$ cat src/rtl/calc_keypad_enc.sv
// Calculator keypad encoder: scans a 4x4 active-low matrix, debounces
// presses and releases, queues accepted key codes in a 4-deep FIFO and
// hands them to the calculator as single-cycle command strobes.
module calc_keypad_enc #(
  parameter int SCAN_DIV = 4,
  parameter int DEBOUNCE = 3
) (
  input  logic       clock,
  input  logic       reset,
  input  logic [3:0] rows,
  output logic [3:0] cols,
  input  logic       calc_busy,
  output logic [3:0] cmd,
  output logic       cmd_valid,
  output logic [2:0] fifo_level,
  output logic       overflow
);

  localparam logic [7:0] DIV_LAST = 8'(SCAN_DIV - 1);
  localparam logic [3:0] DEB_N    = 4'(DEBOUNCE);

  typedef enum logic [1:0] {
    ST_SCAN,
    ST_DEBOUNCE,
    ST_WAIT_RELEASE
  } state_t;

  state_t     state_q;
  logic [1:0] col_q;
  logic [7:0] div_q;
  logic [3:0] code_q;
  logic [3:0] cnt_q;

  logic       sample;
  logic       any_low;
  logic [1:0] row_idx;
  logic [3:0] key_code;
  logic [3:0] cnt_inc;
  logic       push;

  logic [3:0] mem_q [4];
  logic [1:0] rd_q;
  logic [1:0] wr_q;
  logic [2:0] level_q;
  logic [2:0] level_d;
  logic       ovf_q;
  logic [3:0] last_q;
  logic       valid_prev_q;
  logic       full;
  logic       pop;
  logic       wr_en;

  // Row decode at the settling window; push fires on the sample that completes the press debounce.
  always_comb begin
    sample  = (div_q == DIV_LAST);
    any_low = (rows != 4'hF);
    if (!rows[0])      row_idx = 2'd0;
    else if (!rows[1]) row_idx = 2'd1;
    else if (!rows[2]) row_idx = 2'd2;
    else               row_idx = 2'd3;
    key_code = {row_idx, col_q};
    cnt_inc  = cnt_q + 4'd1;
    push     = 1'b0;
    if (sample) begin
      case (state_q)
        ST_SCAN:     push = any_low && (DEB_N == 4'd1);
        ST_DEBOUNCE: push = any_low && (key_code == code_q) && (cnt_inc == DEB_N);
        default:     push = 1'b0;
      endcase
    end
  end

  // Column drive follows the registered column index.
  always_comb begin
    cols = ~(4'b0001 << col_q);
  end

  // Scan / debounce / release FSM; column only advances when the FSM (re)enters scanning.
  always_ff @(posedge clock) begin
    if (reset) begin
      state_q <= ST_SCAN;
      col_q   <= 2'd0;
      div_q   <= '0;
      code_q  <= '0;
      cnt_q   <= '0;
    end else begin
      div_q <= sample ? '0 : div_q + 8'd1;
      if (sample) begin
        case (state_q)
          ST_SCAN: begin
            if (any_low) begin
              code_q <= key_code;
              if (push) begin
                state_q <= ST_WAIT_RELEASE;
                cnt_q   <= '0;
              end else begin
                state_q <= ST_DEBOUNCE;
                cnt_q   <= 4'd1;
              end
            end else begin
              col_q <= col_q + 2'd1;
            end
          end
          ST_DEBOUNCE: begin
            if (any_low && (key_code == code_q)) begin
              if (push) begin
                state_q <= ST_WAIT_RELEASE;
                cnt_q   <= '0;
              end else begin
                cnt_q <= cnt_inc;
              end
            end else begin
              state_q <= ST_SCAN;
              cnt_q   <= '0;
              col_q   <= col_q + 2'd1;
            end
          end
          ST_WAIT_RELEASE: begin
            if (!any_low) begin
              if (cnt_inc == DEB_N) begin
                state_q <= ST_SCAN;
                cnt_q   <= '0;
                col_q   <= col_q + 2'd1;
              end else begin
                cnt_q <= cnt_inc;
              end
            end else begin
              cnt_q <= '0;
            end
          end
          default: begin
            state_q <= ST_SCAN;
            cnt_q   <= '0;
          end
        endcase
      end
    end
  end

  // Issue logic: strobe from a non-empty FIFO when the calculator is free, never two cycles running.
  always_comb begin
    full       = (level_q == 3'd4);
    cmd_valid  = (level_q != 3'd0) && !calc_busy && !valid_prev_q;
    pop        = cmd_valid;
    cmd        = cmd_valid ? mem_q[rd_q] : last_q;
    wr_en      = push && (!full || pop);
    fifo_level = level_q;
    overflow   = ovf_q;
    case ({wr_en, pop})
      2'b10:   level_d = level_q + 3'd1;
      2'b01:   level_d = level_q - 3'd1;
      default: level_d = level_q;
    endcase
  end

  // FIFO storage and pointers; a full FIFO still accepts a push when the head is popped in the same cycle.
  always_ff @(posedge clock) begin
    if (reset) begin
      for (int unsigned i = 0; i < 4; i++) mem_q[i] <= '0;
      rd_q         <= '0;
      wr_q         <= '0;
      level_q      <= '0;
      ovf_q        <= 1'b0;
      last_q       <= '0;
      valid_prev_q <= 1'b0;
    end else begin
      if (wr_en) begin
        mem_q[wr_q] <= key_code;
        wr_q        <= wr_q + 2'd1;
      end
      if (pop) begin
        rd_q   <= rd_q + 2'd1;
        last_q <= mem_q[rd_q];
      end
      if (push && full && !pop) ovf_q <= 1'b1;
      level_q      <= level_d;
      valid_prev_q <= cmd_valid;
    end
  end

endmodule

$ cat config.mk
export PLATFORM = asap7
export DESIGN_NAME = calc_keypad_enc
export DESIGN_NICKNAME = d
export VERILOG_FILES = /design/src/rtl/calc_keypad_enc.sv
export SDC_FILE = /design/constraint.sdc
export NUM_CORES = 1
export LEC_CHECK = 0
export ABC_AREA = 1
export BUFFER_PORTS_ARGS = -buffer_cell BUFx3_ASAP7_75t_R
export CAP_MARGIN = 20
export CORE_ASPECT_RATIO = 0.8
export CORE_MARGIN = 1
export CORE_UTILIZATION = 55
export CORNER = TC
export DETAILED_ROUTE_END_ITERATION = 8
export PLACE_DENSITY_LB_ADDON = 0.2
export SLEW_MARGIN = 25
export SYNTH_ARGS = -nofsm -noshare
export SYNTH_HDL_FRONTEND = slang
export SYNTH_SLANG_ARGS = --single-unit
$ cat constraint.sdc
# times in ps, capacitances in fF
create_clock -name clock -period 280 [get_ports clock]
set_input_delay 56 -clock clock [delete_from_list [all_inputs] [get_ports clock]]
set_output_delay 56 -clock clock [all_outputs]
set_load 1 [all_outputs]
==> results by group, run 1 <==
Pwr
  – Pwr Density: 12300 nW/µm²
  – Leakage power: between 50 and 60 nW
  – VDD IR max: 5.37 mV

Worst setup path
  – Top delay family on crit path: flip-flops
  – WS Path Type: reg2out
  – CP Capture Type: primary output
  – CP arrival: 260 ps
  – Critical Path, Cell by Cell: BUFx3 > AO21x1 > AO21x1 > AND3x1 > AOI21x1 > BUFx3
  – CP max stage cell: DFFHQNx1
  – Startpoint Class: flop
  – CP required: 224 ps
  – CP Buf/Inv Count: 2
  – Max FO, Critical Path: 7
  – Slowest stage delay, CP: approximately 69 ps

Layout
  – Syn-to-layout area delta: 22.5%
  – Fill count: 392
  – Most frequent cells in the layout: BUFx3, DFFHQNx1, INVx1, NOR2x1, AO21x1
  – Fin nets: 430
  – Commonest non-fill, non-tap cell in the layout: BUFx3
  – Fraction of layout instances using a drive strength above 1: 43.2%
  – Post-Layout Cell Count: 480
  – Ant. Diodes: 0
  – Design area: 52.5 µm²

STA
  – RSZ-0062 raised after global routing: yes
  – Worst Tran Pin Value: 114 ps
  – Slew headroom: 64.5%
  – Final Hold Vio Count: 0
  – Fin. max-slew vios: 0
  – Count of final setup violators: 17
  – FMAX: 3160 MHz
  – Final setup TNS: -202 ps
  – PnR worst setup slack: -36.1 ps
  – Final worst path period share: 113%
  – Clock skew: 6.19 ps
  – Crit path time final: between 300 and 400 ps

Detailed routing
  – DRT M2 WL: 336 µm
  – Vias: 3017
  – DRC violation total after the first TritonRoute iteration: 59
  – WL/cell: 1.52 µm
  – DR vias/cell: 6.29
  – Routed length on M3: roughly 330 µm
  – WL M4: around 54 µm
  – First drt pass iteration count: 4
  – Total routed wirelength: 728 µm
  – DR DRC count: 0
  – Final antenna-violating net count: 0

Floorplanning
  – Core ar.: 74.3 µm²
  – Die ar.: 117 µm²
  – Die width: 11.9 µm
  – Initial Util: about 58%
  – Row cnt: 28
  – Top-Level Pins: 20
  – Die height: ~9.9 µm

Clock network
  – Clock Latency Late Sink: 59 ps
  – CTS Sinks: 51
  – TritonCTS clock tree: done
  – CTS max path bufs: 2
  – Cts bufs inserted: 5
  – Htree depth: 2
  – Clk Tree Root Cell: BUFx2
  – Clk slew on worst S/H paths: ~48 ps

Synth
  – Register area share after synthesis: 34.7%
  – Syn nets: 356
  – Synth unique cells: 33
  – Syn_area_per_cell: 0.123 µm²
  – Synth Instances: 349
  – Synth warn: 1
  – #FFs+latches synth: 51
  – Post-Syn Area: 42.9 µm²

Placed design
  – Hpwl dp: 555 µm
  – Worst slack, placed: -12.4 ps
  – Area of placed instances: 48.9 µm²
  – GPL Wtd Cong: approximately 0.53
  – Placed cells: 455
  – IO buf count: 19

Run status
  – Failing checks: negative setup slack
  – Status: complete, but fails checks

Global route
  – Number of global-route vias before repair: 2758
  – First-pass GRT wire length: about 1.2 mm
  – Total GRT Usage: 7.96%
  – Largest net degree at the start of global routing: 16
  – Total grt overflow: 0

Run
  – Max_cap viols: 0

Hold path
  – Worst hold path type: in2reg
==> sequential cells by signal, summed over array words and instances, names as in the netlist, named ones only <==
register	cells
mem_q	16
div_q	8
cnt_q	4
code_q	4
last_q	4
fifo_level	3
col_q	2
rd_q	2
state_q	2
wr_q	2
overflow	1
valid_prev_q	1
==> tightest hold or removal path, delay by kind of cell <==
kind | cells | cell delay, ps
AOI/OAI and AO/OA | 1 | 13
buffers and inverters | 2 | 42
==> kinds of logic (layout without fill, tap and decap cells) <==
| group | after synthesis | count (layout) | synth area share (%) |
|---|---|---|---|
| AND/OR/NAND/NOR | 147 | 148 | 36.4 |
| AO/OA/AOI/OAI | 81 | 81 | 19.4 |
| buffers and inverters | 67 | 141 | 8.33 |
| flip-flops | 51 | 51 | 34.7 |
| XOR/XNOR | 3 | 3 | 1.16 |
==> power breakdown <==
group / internal, mW / leakage [nW] / switching, mW
Clock: 0.0413 / 0.861 / 0.0701
Sequential: 0.251 / 11.2 / 0.0134
Combinational: 0.135 / 43.6 / 0.133
Total: 0.427 / 55.6 / 0.216
==> repair_timing <==
action / 4_1_cts / 5_1_grt
resized for setup: 24 / 11
hold buffers: 0 / 0
setup buffers: 11 / 6
setup endpoints to repair: 24 / 30
cloned: 1 / 0
pin swaps: 37 / 21
==> area by class of cell <==
class / instances / area (µm²) / share of cell area [%]
tap: 56 / 1.63 / 3.11
multi-input combinational: 232 / 25.4 / 48.4
timing repair buffer: 74 / 6.94 / 13.2
clock buffer: 7 / 0.685 / 1.30
sequential: 51 / 14.9 / 28.3
clock inverter: 1 / 0.0729 / 0.139
inverter: 59 / 2.90 / 5.52
==> synth_stat cells (all sizes together) <==
| cell | instances | area [µm²] |
|---|---|---|
| INV | 59 | 2.74 |
| DFFHQN | 51 | 14.9 |
| NAND2 | 50 | 5.31 |
| NOR2 | 38 | 3.62 |
| AO21 | 32 | 2.83 |
| OA21 | 22 | 2.25 |
| AND3 | 18 | 1.71 |
| AND2 | 14 | 1.22 |
| AOI21 | 13 | 1.52 |
| OR3 | 12 | 1.05 |
| OAI21 | 9 | 1.05 |
| BUF | 8 | 0.831 |
| NAND3 | 6 | 1.36 |
| OAI22 | 4 | 0.583 |
| OR4 | 4 | 0.408 |
| NOR3 | 3 | 0.744 |
| XNOR2 | 2 | 0.335 |
| AND4 | 1 | 0.102 |
| OA211 | 1 | 0.117 |
| OR2 | 1 | 0.0875 |
| XOR2 | 1 | 0.160 |
==> layer usage <==
metal	share of wire [%]	track usage [%]
M2	46	21.2
M4	7.4	2.29
M6	0	0
M7	0	0
M5	1.5	1.53
M3	45	14.0
==> path summary, 6_finish.rpt <==
path	slack (ps)	endpoint	from	cells after the start
worst max register to register	-6	mem_q[2][1]$_SDFFCE_PN0P_	fifo_level[1]$_SDFFE_PP0P_	10
worst max-delay path	-36	cmd[2]	flop	6
worst min-delay path	32	col_q[1]$_SDFFE_PP0P_	reset	3
worst min register to register	51	mem_q[3][0]$_DFFE_PP_	mem_q[3][0]$_DFFE_PP_	1
==> metrics by stage <==
stage	utilization, %	hold slack, ps	total power, mW
after floorplan	-	49.3	0.447
after global placement	65.8	51.7	0.507
after detailed placement	65.8	52.0	0.510
after CTS	69.7	32.3	0.637
after global routing	70.7	31.3	0.663
final	70.7	32.4	0.644
Power figures use the tool's default switching activity.
==> run 2, diff against run 1 <==
--- a/config.mk
+++ b/config.mk
@@ -11,5 +11,5 @@
 export CORE_ASPECT_RATIO = 0.8
 export CORE_MARGIN = 1
-export CORE_UTILIZATION = 55
+export CORE_UTILIZATION = 60
 export CORNER = TC
 export DETAILED_ROUTE_END_ITERATION = 8
==> constraint.sdc (replaced) <==
# times in ps, capacitances in fF
create_clock -name clock -period 300 [get_ports clock]
set_input_delay 15 -clock clock [delete_from_list [all_inputs] [get_ports clock]]
set_output_delay 15 -clock clock [all_outputs]
set_load 1 [all_outputs]
==> run 2 against run 1 <==
The run now ends clean. Design area decreased by 7.9%. Global-route usage hardly changed. First-iteration DRC count down 17%. Cell count decreased by 6.7%. Die area down 6.8%. Flip-flop and latch count did not move. Combinational power down 17%. Hold slack got worse by 29 ps. Critical endpoint is now mem_q[0][3]$_SDFFCE_PN0P_. Largest power group is now sequential cells. Highest routed layer unchanged.
==> results by group, run 2 (synthesis gave the netlist of run 1 again) <==
Run status
  – Status: completed

Pwr
  – Leakage power: 46.9 nW
  – VDD IR max: 4.53 mV
  – Reg power frac: 43.7%
  – Logic pwr share: about two fifths
  – Switching power: ~0.19 mW
  – Switching Fraction: about a third
  – Total internal power: 0.380 mW
  – Pwr Density: 11800 nW/µm²
  – Clock share of power: 17.1%

Worst setup path
  – Startpoint Class: flop
  – CP max stage cell: DFFHQNx1
  – Slowest stage delay, CP: ~65 ps
  – WS Path Type: reg2reg
  – CP Capture Type: flop
  – Max FO, Critical Path: 6
  – CP arrival: between 300 and 400 ps
  – Critical Path, Cell by Cell: INVx1 > NAND2x1 > NOR2x1 > INVx2 > NOR3x2 > NAND3x2 > NOR2x2 > AO21x2 > OAI22x1
  – CP required: 342 ps

Global route
  – First-pass GRT wire length: 1.15 mm
  – Number of global-route vias before repair: roughly 2.6k
  – Total GRT Usage: approximately 8.0%
  – Total grt overflow: 0
  – Largest net degree at the start of global routing: 16

STA
  – Clock skew: 5.80 ps
  – FMAX: 3430 MHz
  – PnR worst setup slack: between 8 and 9 ps
  – Worst Tran Pin Value: 106 ps
  – Final Hold Vio Count: 0
  – Fin. max-slew vios: 0
  – Final setup TNS: 0 ps
  – Final worst path period share: a little over nine tenths
  – Crit path time final: around 300 ps
  – Count of final setup violators: 0
  – RSZ-0062 raised after global routing: no
  – Slew headroom: 66.9%
  – WHS: roughly 3.2 ps

Detailed routing
  – DR DRC count: 0
  – Vias: approximately 2.8k
  – DRC violation total after the first TritonRoute iteration: a little under 50
  – Total routed wirelength: 668 µm
  – Final antenna-violating net count: 0
  – WL/cell: about 1.5 µm
  – DR vias/cell: 6.33
  – First drt pass iteration count: 3

Floorplanning
  – Row cnt: 27
  – Core ar.: 68.5 µm²
  – Initial Util: ~63%
  – Top-Level Pins: 20
  – Die width: roughly 11 µm
  – Die height: 9.56 µm
  – Die ar.: 109 µm²

Clock network
  – TritonCTS clock tree: done
  – Htree depth: 2
  – Cts bufs inserted: 5
  – Clk slew on worst S/H paths: 43 ps
  – Clock Latency Late Sink: 57 ps
  – Clk Tree Root Cell: BUFx2
  – CTS Sinks: 51
  – CTS max path bufs: 2

Placed design
  – IO buf count: 19
  – Area of placed instances: 46.9 µm²
  – Worst slack, placed: 6.73 ps
  – Hpwl dp: between 500 and 600 µm
  – GPL Wtd Cong: 0.546

Layout
  – Ant. Diodes: 0
  – Syn-to-layout area delta: 12.8%
  – Largest regs: mem_q (16), div_q (8)
  – Multi-input gate area: 24.6 µm²
  – Final core occ: 70.6%
  – Biggest register: mem_q
  – Fin nets: approximately 400
  – Design area: 48.4 µm²
  – Register area: around 15 µm²
  – Fill count: approximately 370
  – Most frequent cells in the layout: INVx1, DFFHQNx1, BUFx3, NAND2x1, NOR2x1
  – Fraction of layout instances using a drive strength above 1: 33.2%
  – Max FFs per register: 16

Run
  – Max_cap viols: 0

Hold path
  – Worst hold path type: in2reg
-- run 2: per-layer routing --
metal,up-vias,track usage (%),wire [µm]
M1,1198,-,-
M7,-,0,0
M6,0,0,0
M4,14,2.20,55
M5,0,1.66,9
M2,1483,20.7,310
M3,139,14.1,292
-- run 2: final cells by class --
class,instances,area share (%)
multi-input cells,232,50.8
flip-flops and latches,51,30.7
repair buffers,45,8.02
inverters,59,5.76
well taps,54,3.25
clock buffers,7,1.42
-- run 2: timing repair --
action / in CTS / in global routing
resized for setup: 1 / 3
hold endpoints to repair: 6 / 0
cloned: 0 / 1
setup buffers: 0 / 4
pin swaps: 0 / 1
hold buffers: 4 / 0
endpoints found under the setup margin: 4 / 18
-- run 2: path summary, 6_finish.rpt --
| check | from | end | slack (ps) | cells after the start |
|---|---|---|---|---|
| setup / recovery | cnt_q[1]$_SDFFE_PP0P_ | mem_q[0][3]$_SDFFCE_PN0P_ | 8 | 9 |
| hold / removal | rows[2] | mem_q[0][2]$_SDFFCE_PN0P_ | 3 | 4 |
| setup reg to reg | cnt_q[1]$_SDFFE_PP0P_ | mem_q[0][3]$_SDFFCE_PN0P_ | 8 | 9 |
| hold reg to reg | mem_q[3][0]$_DFFE_PP_ | mem_q[3][0]$_DFFE_PP_ | 51 | 1 |
-- run 2: power groups by stage --
stage          clock network (mW)  logic [mW]  registers (mW)
3_5_place_dp                    0       0.212           0.258
5_1_grt                     0.105       0.233           0.250
6_report                   0.0976       0.223           0.249
2_1_floorplan                   0       0.159           0.258
4_1_cts                    0.0992       0.214           0.249
3_3_place_gp                    0       0.210           0.258
-- run 2: metrics by stage --
step                      total power [mW]  cells
after floorplan                      0.417    349
after global placement               0.468    432
after detailed placement             0.470    432
after CTS                            0.562    443
after global routing                 0.588    448
final                                0.569    448
-- run 2: worst max-delay path: cells and delay by family (launching register included) --
family                 cells  cell delay (ps)
buffers and inverters      2               37
AOI/OAI and AO/OA          2               59
and+or+nand+nor            5              114
DFF                        1               65
